===== config.mk =====
export PLATFORM = asap7
export DESIGN_NAME = int_issue_sched
export DESIGN_NICKNAME = d
export VERILOG_FILES = /design/src/rtl/int_sched_pkg.sv /design/src/rtl/int_sched_oldest_sel.sv /design/src/rtl/int_issue_sched.sv
export SDC_FILE = /design/constraint.sdc
export NUM_CORES = 1
export LEC_CHECK = 0
export BUFFER_PORTS_ARGS = -buffer_cell BUFx2_ASAP7_75t_R
export CAP_MARGIN = 20
export CORE_UTILIZATION = 25
export CORNER = BC
export DETAILED_ROUTE_END_ITERATION = 7
export GPL_ROUTABILITY_DRIVEN = 0
export PLACE_DENSITY = 0.51
export SLEW_MARGIN = 30
export SYNTH_ARGS = -nofsm -noshare
export SYNTH_HDL_FRONTEND = slang
export SYNTH_HIERARCHICAL = 1
export SYNTH_MINIMUM_KEEP_SIZE = 0
export SYNTH_SLANG_ARGS = --single-unit

===== constraint.sdc =====
# times in ps, capacitances in fF
create_clock -name clk -period 418 [get_ports clk]
set_input_delay 62.7 -clock clk [delete_from_list [all_inputs] [get_ports clk]]
set_output_delay 62.7 -clock clk [all_outputs]
set_load 1 [all_outputs]

===== src/rtl/int_sched_pkg.sv =====
// Shared types for the integer issue scheduler: unit classes, op widths and the queued uop payload.
package int_sched_pkg;

  localparam int unsigned BIT_OP_W   = 5;
  localparam int unsigned SHIFT_OP_W = 3;
  // Widest tag a queue entry can hold; the scheduler's TAG_W must not exceed it.
  localparam int unsigned TAG_W_MAX  = 16;

  typedef enum logic [1:0] {
    CLS_ADD   = 2'd0,
    CLS_BIT   = 2'd1,
    CLS_SHIFT = 2'd2
  } unit_cls_e;

  typedef struct packed {
    logic                  valid;
    unit_cls_e             cls;
    logic                  add_op;
    logic [BIT_OP_W-1:0]   bit_op;
    logic [SHIFT_OP_W-1:0] shift_op;
    logic [TAG_W_MAX-1:0]  tag;
  } int_uop_t;

  // Add wins over Shift; anything else, including no class bit at all, goes to Bit.
  function automatic unit_cls_e decode_cls(input logic add_en, input logic shift_en);
    if (add_en) begin
      return CLS_ADD;
    end
    if (shift_en) begin
      return CLS_SHIFT;
    end
    return CLS_BIT;
  endfunction

endpackage


===== src/rtl/int_sched_oldest_sel.sv =====
// Find-first-set over an N-bit mask; bit 0 is the oldest queue slot.
module int_sched_oldest_sel #(
  parameter int unsigned N     = 4,
  parameter int unsigned IDX_W = 2
) (
  input  logic [N-1:0]     mask,
  output logic             found_c,
  output logic [IDX_W-1:0] idx_c
);

  // Scanning downward leaves the lowest set index as the final assignment.
  always_comb begin
    found_c = 1'b0;
    idx_c   = '0;
    for (int i = N - 1; i >= 0; i--) begin
      if (mask[i]) begin
        found_c = 1'b1;
        idx_c   = IDX_W'(i);
      end
    end
  end

endmodule


===== src/rtl/int_issue_sched.sv =====
// Integer issue scheduler: age-ordered compacting queue feeding the Add, Bit and Shift units.
// Defining INT_ISSUE_INORDER_EN restricts issue to the queue head only.
module int_issue_sched
  import int_sched_pkg::*;
#(
  parameter int unsigned DEPTH     = 4,
  parameter int unsigned TAG_W     = 5,
  parameter int unsigned SHIFT_LAT = 3
) (
  input  logic                         clk,
  input  logic                         rst_n,
  input  logic                         flush,
  input  logic                         in_valid,
  output logic                         in_ready,
  input  logic                         in_add_en,
  input  logic                         in_bit_en,
  input  logic                         in_shift_en,
  input  logic                         in_add_op,
  input  logic [BIT_OP_W-1:0]          in_bit_op,
  input  logic [SHIFT_OP_W-1:0]        in_shift_op,
  input  logic [TAG_W-1:0]             in_tag,
  input  logic                         add_rdy,
  input  logic                         bit_rdy,
  output logic                         add_iss_vld,
  output logic                         add_iss_op,
  output logic [TAG_W-1:0]             add_iss_tag,
  output logic                         bit_iss_vld,
  output logic [BIT_OP_W-1:0]          bit_iss_op,
  output logic [TAG_W-1:0]             bit_iss_tag,
  output logic                         sh_iss_vld,
  output logic [SHIFT_OP_W-1:0]        sh_iss_op,
  output logic [TAG_W-1:0]             sh_iss_tag,
  output logic                         sh_busy,
  output logic [$clog2(DEPTH+1)-1:0]   q_count
);

  localparam int unsigned IDX_W = $clog2(DEPTH);
  localparam int unsigned CNT_W = $clog2(DEPTH + 1);
  localparam int unsigned SH_W  = $clog2(SHIFT_LAT + 1);

`ifdef INT_ISSUE_INORDER_EN
  localparam bit IN_ORDER = 1'b1;
`else
  localparam bit IN_ORDER = 1'b0;
`endif

  int_uop_t              q_q [DEPTH];
  int_uop_t              q_d [DEPTH];
  logic [CNT_W-1:0]      cnt_q, cnt_d;
  logic [SH_W-1:0]       sh_cnt_q, sh_cnt_d;

  logic                  add_vld_q, add_vld_d;
  logic                  add_op_q, add_op_d;
  logic [TAG_W-1:0]      add_tag_q, add_tag_d;
  logic                  bit_vld_q, bit_vld_d;
  logic [BIT_OP_W-1:0]   bit_op_q, bit_op_d;
  logic [TAG_W-1:0]      bit_tag_q, bit_tag_d;
  logic                  sh_vld_q, sh_vld_d;
  logic [SHIFT_OP_W-1:0] sh_op_q, sh_op_d;
  logic [TAG_W-1:0]      sh_tag_q, sh_tag_d;

  logic [DEPTH-1:0]      add_mask, bit_mask, sh_mask, rm_mask;
  logic                  add_found, bit_found, sh_found;
  logic [IDX_W-1:0]      add_idx, bit_idx, sh_idx;
  logic                  iss_add, iss_bit, iss_sh, sh_free, enq;
  logic [CNT_W-1:0]      n_iss, wr_ptr;
  int_uop_t              new_uop;
  logic                  unused_bit_en;

  // Class is fully decoded from Add/Shift; the Bit enable is redundant.
  assign unused_bit_en = in_bit_en;

  assign in_ready = (cnt_q < CNT_W'(DEPTH));
  assign enq      = in_valid && in_ready && !flush;

  // Per-unit candidate masks; in-order mode only exposes the head entry.
  always_comb begin
    add_mask = '0;
    bit_mask = '0;
    sh_mask  = '0;
    for (int i = 0; i < int'(DEPTH); i++) begin
      if (q_q[i].valid && (!IN_ORDER || i == 0)) begin
        add_mask[i] = (q_q[i].cls == CLS_ADD);
        bit_mask[i] = (q_q[i].cls == CLS_BIT);
        sh_mask[i]  = (q_q[i].cls == CLS_SHIFT);
      end
    end
  end

  int_sched_oldest_sel #(.N(DEPTH), .IDX_W(IDX_W)) u_sel_add (
    .mask(add_mask), .found_c(add_found), .idx_c(add_idx)
  );
  int_sched_oldest_sel #(.N(DEPTH), .IDX_W(IDX_W)) u_sel_bit (
    .mask(bit_mask), .found_c(bit_found), .idx_c(bit_idx)
  );
  int_sched_oldest_sel #(.N(DEPTH), .IDX_W(IDX_W)) u_sel_sh (
    .mask(sh_mask), .found_c(sh_found), .idx_c(sh_idx)
  );

  // The Shift unit frees up at this edge when the counter is at 1, so issues land SHIFT_LAT apart.
  assign sh_free = (sh_cnt_q <= SH_W'(1));
  assign iss_add = add_found && add_rdy && !flush;
  assign iss_bit = bit_found && bit_rdy && !flush;
  assign iss_sh  = sh_found && sh_free && !flush;
  assign n_iss   = CNT_W'(iss_add) + CNT_W'(iss_bit) + CNT_W'(iss_sh);

  always_comb begin
    new_uop          = '0;
    new_uop.valid    = 1'b1;
    new_uop.cls      = decode_cls(in_add_en, in_shift_en);
    new_uop.add_op   = in_add_op;
    new_uop.bit_op   = in_bit_op;
    new_uop.shift_op = in_shift_op;
    new_uop.tag      = TAG_W_MAX'(in_tag);
  end

  // Remove issued entries, compact survivors toward slot 0, then append the new uop.
  always_comb begin
    for (int k = 0; k < int'(DEPTH); k++) begin
      q_d[k] = '0;
    end
    rm_mask = '0;
    wr_ptr  = '0;
    for (int i = 0; i < int'(DEPTH); i++) begin
      rm_mask[i] = (iss_add && add_idx == IDX_W'(i)) ||
                   (iss_bit && bit_idx == IDX_W'(i)) ||
                   (iss_sh  && sh_idx  == IDX_W'(i));
      if (q_q[i].valid && !rm_mask[i]) begin
        q_d[IDX_W'(wr_ptr)] = q_q[i];
        wr_ptr              = wr_ptr + CNT_W'(1);
      end
    end
    if (enq) begin
      q_d[IDX_W'(wr_ptr)] = new_uop;
    end
    if (flush) begin
      for (int k = 0; k < int'(DEPTH); k++) begin
        q_d[k] = '0;
      end
    end
  end

  assign cnt_d = flush ? '0 : (cnt_q + CNT_W'(enq) - n_iss);

  // Flush leaves the counter running: an op already in the Shift unit still completes.
  always_comb begin
    sh_cnt_d = sh_cnt_q;
    if (iss_sh) begin
      sh_cnt_d = SH_W'(SHIFT_LAT);
    end else if (sh_cnt_q != '0) begin
      sh_cnt_d = sh_cnt_q - SH_W'(1);
    end
  end

  // Issue registers: op/tag hold their last value, valid is a one-cycle pulse.
  always_comb begin
    add_vld_d = iss_add;
    add_op_d  = add_op_q;
    add_tag_d = add_tag_q;
    bit_vld_d = iss_bit;
    bit_op_d  = bit_op_q;
    bit_tag_d = bit_tag_q;
    sh_vld_d  = iss_sh;
    sh_op_d   = sh_op_q;
    sh_tag_d  = sh_tag_q;
    if (iss_add) begin
      add_op_d  = q_q[add_idx].add_op;
      add_tag_d = TAG_W'(q_q[add_idx].tag);
    end
    if (iss_bit) begin
      bit_op_d  = q_q[bit_idx].bit_op;
      bit_tag_d = TAG_W'(q_q[bit_idx].tag);
    end
    if (iss_sh) begin
      sh_op_d  = q_q[sh_idx].shift_op;
      sh_tag_d = TAG_W'(q_q[sh_idx].tag);
    end
  end

  generate
    if (TAG_W < TAG_W_MAX) begin : g_tag_sink
      logic unused_tag_hi;
      always_comb begin
        unused_tag_hi = 1'b0;
        for (int i = 0; i < int'(DEPTH); i++) begin
          unused_tag_hi = unused_tag_hi ^ (^q_q[i].tag[TAG_W_MAX-1:TAG_W]);
        end
      end
    end
  endgenerate

  always_ff @(posedge clk or negedge rst_n) begin
    if (!rst_n) begin
      for (int k = 0; k < int'(DEPTH); k++) begin
        q_q[k] <= '0;
      end
      cnt_q     <= '0;
      sh_cnt_q  <= '0;
      add_vld_q <= 1'b0;
      add_op_q  <= 1'b0;
      add_tag_q <= '0;
      bit_vld_q <= 1'b0;
      bit_op_q  <= '0;
      bit_tag_q <= '0;
      sh_vld_q  <= 1'b0;
      sh_op_q   <= '0;
      sh_tag_q  <= '0;
    end else begin
      for (int k = 0; k < int'(DEPTH); k++) begin
        q_q[k] <= q_d[k];
      end
      cnt_q     <= cnt_d;
      sh_cnt_q  <= sh_cnt_d;
      add_vld_q <= add_vld_d;
      add_op_q  <= add_op_d;
      add_tag_q <= add_tag_d;
      bit_vld_q <= bit_vld_d;
      bit_op_q  <= bit_op_d;
      bit_tag_q <= bit_tag_d;
      sh_vld_q  <= sh_vld_d;
      sh_op_q   <= sh_op_d;
      sh_tag_q  <= sh_tag_d;
    end
  end

  assign add_iss_vld = add_vld_q;
  assign add_iss_op  = add_op_q;
  assign add_iss_tag = add_tag_q;
  assign bit_iss_vld = bit_vld_q;
  assign bit_iss_op  = bit_op_q;
  assign bit_iss_tag = bit_tag_q;
  assign sh_iss_vld  = sh_vld_q;
  assign sh_iss_op   = sh_op_q;
  assign sh_iss_tag  = sh_tag_q;
  assign sh_busy     = (sh_cnt_q != '0);
  assign q_count     = cnt_q;

endmodule


# == Word-level counts from Yosys, hierarchy flattened ==
# Cells that the tools add are included.
# totals
memories,0
mem_bits_ro,0
elab_cells,207
ramBits,0
output_inout_bits,32
latchBits,0
register_bits,144
# classes
magnitude_cmp,13
n_bitwise,7
n_div,0
n_reduce_logical,50
shifts,0
n_mux,77
add_sub_neg,8
n_eq_ne,17
n_mul,0
# op_table
op,count
$mux 112,5
$bwmux 112,4
$demux 28 s2,4
$bmux 28 s2,3
$mux 28,5
$mux 25,2
$mux 24,2
$mux 2,21
$mux 19,2
$logic_and 1x1->1,28
$mux 1,28
$ge 3x3->1 const B,7
$not 2->3,7
$eq 2x2->1 const B,10
$eq 2x1->1 const B,7
$logic_not 2->1,7
$lt 3x1->1 const B,4
$logic_or 1x1->1,8
$logic_not 1->1,5
$add 2x1->2 const B,2
$reduce_bool 2->1,2
$add 2x1->3,1
$add 3x1->3,1
$lt 3x3->1 const B,1
6 further kinds,6

# == Depth between registers and ports, before layout ==
# Gate-level depths: netlist of the first run.
# logic_depth
ltp_word,28
depth_mapped,20
ltp_nobuf,16

# == Modules after synthesis ==
# The synthesis of the first run kept the hierarchy.
# by_module_without_submodules
module,cells_each,area_per_inst_um2,instances,seq_area_each_um2
int_issue_sched,654,91.781,1,37.908
int_sched_oldest_sel,6,0.554,3,0.000

# == Least setup slack after synthesis of the first run ==
# OpenSTA, ideal clock, no wires.
# synth_path
path_kind,register to register
startpoint,reg q_q[54] (netlist name)
endpoint,reg q_q[105] (netlist name)
path_slack_ps,-33.9
path_stages_with_launch,21
path_buffers,5
arrival_ps,437.0
period_less_slack_ps,451.9
setup_ps,14.9
required_ps,403.1
path_cell_list,DFFASRHQNx1 -> INVx1 -> AND3x1 -> INVx1 -> AOI21x1 -> NOR2x1 -> BUFx3 -> OR5x1 -> AND4x2 -> INVx3 -> BUFx2 -> BUFx3 -> FAx1 -> INVx1 -> OR3x1 -> NOR2x1 -> AO32x1 -> BUFx3 -> NOR2x2 -> BUFx3 -> AO32x1
# synth_lines
element,line_no,source
start: declaration,int_issue_sched.sv:47,int_uop_t q_q [DEPTH];
start signal: indexed assignment,int_issue_sched.sv:210,q_q[k] <= q_d[k];

==> results.tsv, run 1 <==
metric	value	unit
max_slew_margin	0.486	
slew_violations	0	
wirelength	2.66	mm
wl_per_cell	2.74	um
avgSynthCellArea	0.139	sq um
drt_iter0_drc	198	
grt_first_pass_wirelength	3.90	mm
seqPwrFrac	0.411	
setup_viol	0	
grt_setup_unrepaired	false	
hpwl	1.78	mm
clock_latency	52	ps
critPathRequiredTime	456	ps
clock_sinks	100	
grt-ovfl-total	0	
dieWidth	21.3	um
powerDensity	6570	mW/mm^2
drc_errors	0	
p_leak	57.5	nW
num_vias	7365	
fp.dieArea	455	sq um
die_y	21.3	um
yosys_warnings	35	
period_needed	400	ps
worst_setup_path_end_kind	flip-flop	
ys_top_cells_by_area	DFFASRHQNx1, OA211x2, OA222x2, INVx1, OR2x2	
switching_share	0.347	
yosys.area.top_type	DFFASRHQNx1	
synth_largest_type_area_fraction	0.406	
rows	71	
grt_pass1_vias	6183	
p_clk_frac	0.323	
drive_gt1_frac	0.390	
io_pins	55	
num-fill-cells	1764	
final.period_utilization	0.957	
num-nets-final	850	
cts_buffers	9	
tightest_slew	164	ps
place.port_buffers	53	
critPathLaunchType	flip-flop	
synth_area	93.4	sq um
clockRootBuffer	BUFx4	
cts_tree	built	
synth.distinct_cells	43	
syn2layout_area_growth	14.6	%
clkSlewWorstSetupHoldPaths	25	ps
p_sw	0.000244	W
pre_cts_slack	-10.5	ps
antenna_left	0	
r2r_cells	14	
final.setup.tns	0	ps
status	finished clean	
synthCells	672	
final_hold_viol_count	0	
start_util	0.253	
core	370	sq um
dpl-instance-area	105	sq um
cp.arrival	438	ps
first_pass_iters	3	
peakVddDrop	1980	uV
cp_max_fo	17	
fin_ws	17.9	ps
intPower	0.000460	W
grt_max_degree	79	
antenna_cells	0	
viasPerCell	7.58	
grt.total_usage	0.0703	
ys_ff_latch	100	
max_freq	2500	MHz
critPathKind	reg2reg	
p_comb_frac	0.265	
finClkSkew	4.81	ps
clockBufferDepth	2	
final_area	107	sq um
finalPower	0.000704	W
htreeDepth	3	
ys_seq_area_frac	0.406	
hold_class	in2async	
utilization	0.290	
maxCapViolations	0	
power by group through the flow:
stage	Combinational, W	Clock (W)	Sequential [W]
after floorplan	0.000130	0	0.000296
after global placement	0.000186	0	0.000298
after detailed placement	0.000187	0	0.000298
after CTS	0.000189	0.000232	0.000290
after global routing	0.000198	0.000239	0.000291
final	0.000187	0.000227	0.000290
cells in the mapped netlist, drive strengths merged:
cell type and number:
AND4 5, AOI21 21, AO222 16, AND5 3, TIEHI 1, OR3 37
OAI22 1, AOI211 1, AND2 4, OA211 62, AO32 11, AND3 18
OA222 31, INV 110, AO22 8, BUF 46, XNOR2 1, OR4 11
MAJ 1, NAND2 41, OAI21 32, OA21 30, DFFASRHQN 100, AO211 1
XOR2 1, OR2 49, AO21 7, NOR2 16, OR5 3, AOI22 1
FA 3
layout by cell type, fill, tap and decap left out, types with 2 or more instances in the layout:
cell type    count
OR5x1            3
NAND2x1         37
OR2x2           49
OA222x2         31
OA211x2         62
BUFx6f           2
AOI21x1         21
NAND2x2          4
NOR2x1          15
OR3x2            2
OR4x1            8
AO22x1           8
BUFx12           2
BUFx4            9
INVx1          102
AO222x2         16
AND4x1           2
BUFx3           33
AND5x1           3
INVx5            3
FAx1             3
AO32x1          11
INVx2            3
AND4x2           3
OAI21x1         32
INVx6            2
INVx4            3
TIEHIx1        100
AND2x2           4
OR3x1           35
OA21x2          30
OR4x2            3
BUFx2           53
INVx3            2
AO21x1           6
AND3x1          17
DFFASRHQNx1    100
metrics by stage:
step | hold WS, ps | std cells
after floorplan | 38.1 | 771
after global placement | 41.5 | 953
after detailed placement | 41.7 | 953
after CTS | 16.4 | 971
after global routing | 13.7 | 971
final | 16.5 | 971
state kept, by name, summed over array words and instances (netlist names):
| signal | flops |
|---|---|
| bit_iss_op | 5 |
| add_iss_op | 1 |
| add_iss_vld | 1 |
| sh_cnt_q | 2 |
| q_q | 68 |
| sh_iss_vld | 1 |
| bit_iss_tag | 5 |
| add_iss_tag | 5 |
| q_count | 3 |
| bit_iss_vld | 1 |
| sh_iss_op | 3 |
| sh_iss_tag | 5 |
area by class of cell:
class / instances / area, sq um / area share
Clock buffer: 11 / 1.39 / 0.0129
Tap cell: 142 / 4.14 / 0.0387
Timing Repair Buffer: 88 / 7.04 / 0.0658
Sequential cell: 100 / 37.9 / 0.354
Inverter: 110 / 5.12 / 0.0478
Tie cell: 100 / 4.37 / 0.0409
Clock inverter: 5 / 0.467 / 0.00436
Multi-Input combinational cell: 415 / 46.6 / 0.435
metal layers:
| metal | GRT usage | wire [um] | vias to the layer above |
|---|---|---|---|
| M6 | 0 | 0 | 0 |
| M2 | 0.171 | 1100 | 4265 |
| M3 | 0.141 | 1310 | 430 |
| M5 | 0.0130 | 51 | 0 |
| M1 | - | - | 2625 |
| M7 | 0 | 0 | - |
| M4 | 0.0161 | 209 | 45 |
path summary, 6_finish.rpt:
check | startpoint | end | slack [ps]
max | q_q[81]$_DFF_PN0_ | q_q[74]$_DFF_PN0_ | 18
min | rst_n | bit_iss_tag[1]$_DFFE_PN0P_ | 16
max reg2reg | q_q[81]$_DFF_PN0_ | q_q[74]$_DFF_PN0_ | 18
min reg2reg | sh_cnt_q[0]$_DFFE_PN0P_ | sh_cnt_q[1]$_DFFE_PN0P_ | 41
max in group asynchronous | rst_n | q_q[55]$_DFF_PN0_ | 302
min in group clk | in_bit_op[1] | q_q[104]$_DFF_PN0_ | 26
critical path: stages (launching register included):
cell and delay [ps]:
DFFASRHQNx1 56, INVx1 9, AND3x1 20, OR4x2 35, NAND2x1 19, OR4x1 17
AND4x2 33, INVx4 11, FAx1 43, BUFx3 21, OR3x1 23, OR2x2 18
OA21x2 37, OR2x2 28, AOI21x1 9
cell families (layout without fill, tap and decap cells):
family,count (synthesis),count (layout),share of synthesized area
AOI/OAI and AO/OA,222,222,0.303
xor gates and xnor gates,2,2,0.00343
adders and majority gates,4,4,0.00796
buffers and inverters,156,214,0.0966
DFF,100,100,0.406
other,1,100,0.000468
and+or+nand+nor,187,187,0.182
timing repair:
action	CTS	global route
setup buffers	2	0
pin swaps	1	2
endpoints found under the setup margin	63	8
hold buffers	0	0
resized for setup	0	3
No activity file was read; power rests on OpenSTA's default activity.
==> inputs of run 2 (changes only) <==
--- a/config.mk
+++ b/config.mk
@@ -5,6 +5,7 @@
 export SDC_FILE = /design/constraint.sdc
 export NUM_CORES = 1
 export LEC_CHECK = 0
+export ABC_AREA = 1
 export BUFFER_PORTS_ARGS = -buffer_cell BUFx2_ASAP7_75t_R
 export CAP_MARGIN = 20
 export CORE_UTILIZATION = 25
==> run 2 against run 1 <==
Compared with the run above: clock skew down 0.13 ps; largest cell class unchanged; power decreased by 14%; first-iteration DRC count down 50%; global-route usage fell by 0.21 points; cell count up 17%; combinational power is 29% lower; sequential share of layout area is 4.0 points lower.
==> results.tsv, run 2 <==
metric	value	unit
status	finished clean	
cts_buffers	9	
p_comb_frac	0.219	
maxCapViolations	0	
antenna_left	0	
worst_setup_path_end_kind	flip-flop	
hold_class	in2async	
drc_errors	0	
tightest_slew	134	ps
setup_viol	0	
period_needed	404	ps
m2Wirelength	1.14	mm
intPower	0.000375	W
avgSynthCellArea	0.128	sq um
async_reset_ff_frac	1.00	
switching_share	0.378	
cts_hold_buf	0	
max_freq	2470	MHz
slew_violations	0	
final.period_utilization	0.967	
num-fill-cells	1968	
grt_setup_unrepaired	false	
viasPerCell	6.84	
die_y	22.5	um
p_clk_frac	0.396	
num_vias	7763	
critPathKind	reg2reg	
peakVddDrop	1690	uV
grt-ovfl-total	0	
syn2layout_area_growth	15.3	%
clockRootBuffer	BUFx4	
crit_path_cell_trace	INVx2 -> AND3x1 -> NOR2x2 -> INVx2 -> NOR2x2 -> INVx1 -> AND2x2 -> NAND2x1 -> AND2x2 -> NAND2x1 -> FAx1 -> BUFx3 -> NOR2x2 -> INVx2 -> AOI21x1 -> OAI21x1 -> NOR2x2 -> BUFx6f -> OAI21x1 -> NOR2x1	
place.port_buffers	53	
dpl-instance-area	119	sq um
grt_pass1_vias	6885	
cp_slowest_cell	DFFASRHQNx1	
dieWidth	22.5	um
antenna_cells	0	
grt.total_usage	0.0681	
ys_top_cells_by_area	DFFASRHQNx1, AOI21x1, AO22x1, NOR2x1, NAND2x1	
ys_seq_area_frac	0.362	
ys_ff_latch	100	
max_slew_margin	0.580	
synth-compound-area-share	0.311	
start_util	0.254	
final_area	121	sq um
regArea	37.9	sq um
htreeDepth	3	
p_sw	0.000227	W
synth-simple-area-share	0.215	
cp_max_fo	7	
synth_area	105	sq um
core	413	sq um
synth.distinct_cells	29	
num-nets-final	1006	
rows	75	
seqPwrFrac	0.385	
fp.dieArea	505	sq um
first_pass_iters	4	
drive_gt1_frac	0.229	
regMostFlops	q_q	
synth.most_common_cell	INVx1	
dr_wl_m3	1.40	mm
synth_adder_area_share	0.00584	
cp.arrival	443	ps
largest_reg_flops	68	
critPathLaunchType	flip-flop	
clkSlewWorstSetupHoldPaths	24	ps
cts_tree	built	
yosys.area.top_type	DFFASRHQNx1	
clock_sinks	100	
multiInputGateArea	58.0	sq um
critPathRequiredTime	457	ps
critPathTopFamily	simple AND/OR/NAND/NOR gates	
synth_common_cells	INVx1, DFFASRHQNx1, AOI21x1	
cp_slowest_stage_delay	51	ps
synth_comb_area_leader	compound AO/OA/AOI/OAI gates	
mostFrequentLayoutCells	INVx1, DFFASRHQNx1, TIEHIx1	
io_pins	55	
grt_max_degree	42	
mostFrequentLayoutCell	INVx1	
grt_first_pass_wirelength	4.17	mm
yosys_warnings	35	
hpwl	1.98	mm
finClkSkew	4.69	ps
clockBufferDepth	2	
wl_m4	238	um
drt_iter0_drc	99	
powerDensity	4980	mW/mm^2
synthCells	820	
wirelength	2.83	mm
synth_xor_area_frac	0.00612	
cp_num_buf_inv	6	
crit_top_cell	NOR2x2	
final_hold_viol_count	0	
wl_per_cell	2.49	um
utilization	0.292	
synth_flop_cell	DFFASRHQNx1	
p_leak	66.3	nW
clock_latency	53	ps
synth_largest_type_area_fraction	0.362	
run 2: cell count changes after synthesis, moves of 37 or more:
cell	previous run	this run
AOI21x1	21	81
OR2x2	49	0
OA211x2	62	0
NOR2x1	15	77
AO22x1	8	55
AND2x2	4	41
run 2: worst paths after layout:
check / from / end / slack (ps) / cells after the start
setup / recovery: q_q[111]$_DFF_PN0_ / q_q[4]$_DFF_PN0_ / 14 / 20
hold / removal: rst_n / q_q[29]$_DFF_PN0_ / 23 / 1
setup reg to reg: q_q[111]$_DFF_PN0_ / q_q[4]$_DFF_PN0_ / 14 / 20
hold reg to reg: sh_cnt_q[0]$_DFFE_PN0P_ / sh_cnt_q[1]$_DFFE_PN0P_ / 41 / 1
max in group asynchronous: rst_n / q_q[107]$_DFF_PN0_ / 316 / 2
min in group clk: in_tag[4] / q_q[32]$_DFF_PN0_ / 25 / 3
run 2: what timing repair did:
item | CTS | global route
setup buffers | 0 | 2
setup endpoints to repair | 0 | 17
gates resized for setup | 0 | 1
run 2: metrics by stage:
| stage | cells | setup WS, ps | setup TNS (ps) | hold WS, ps | power [W] |
|---|---|---|---|---|---|
| finish | 1135 | 13.9 | 0 | 23.0 | 0.000602 |
| global route | 1135 | 0.245 | 0 | 23.0 | 0.000624 |
| CTS | 1133 | 8.55 | 0 | 22.9 | 0.000606 |
| detailed placement | 1117 | 14.0 | 0 | 41.8 | 0.000371 |
| global placement | 1117 | 14.3 | 0 | 41.2 | 0.000371 |
| floorplan | 919 | -23.7 | -633 | 39.6 | 0.000330 |
run 2: worst register-to-register path: stages, from the launching register on:
cell         delay (ps)
DFFASRHQNx1          51
INVx2                15
AND3x1               29
NOR2x2               14
INVx2                 9
NOR2x2                9
INVx1                11
AND2x2               23
NAND2x1              11
AND2x2               19
NAND2x1              20
FAx1                 39
BUFx3                21
NOR2x2               19
INVx2                 9
AOI21x1              13
OAI21x1              15
NOR2x2               23
BUFx6f               22
OAI21x1              12
NOR2x1                8
run 2: cells by family after synthesis:
| logic type | Yosys count |
|---|---|
| xor+xnor | 4 |
| other cells | 1 |
| compound gates | 279 |
| fa+ha+maj | 3 |
| buf+inv | 189 |
| simple gates | 244 |
| flops | 100 |
run 2: per-layer routing:
| layer | part of all wire | vias up | global-route usage |
|---|---|---|---|
| M1 | - | 2890 | - |
| M2 | 0.40 | 4465 | 0.158 |
| M3 | 0.50 | 377 | 0.140 |
| M4 | 0.084 | 31 | 0.0209 |
| M5 | 0.016 | 0 | 0.0116 |
| M6 | 0 | 0 | 0 |
| M7 | 0 | - | 0 |
run 2: area by class of cell:
class,instances,share of cell area
repair buffers,91,0.0624
flip-flops and latches,100,0.314
clock inverters,3,0.00253
tie cells,100,0.0362
clock buffers,13,0.0139
well taps,150,0.0362
inverters,148,0.0553
multi-input cells,530,0.480
run 2: power by group through the flow:
| stage | logic [W] | clock network, W | registers [W] |
|---|---|---|---|
| floorplan | 0.0000924 | 0 | 0.000238 |
| global placement | 0.000132 | 0 | 0.000239 |
| detailed placement | 0.000132 | 0 | 0.000239 |
| CTS | 0.000133 | 0.000242 | 0.000232 |
| global route | 0.000140 | 0.000252 | 0.000233 |
| finish | 0.000132 | 0.000238 | 0.000232 |
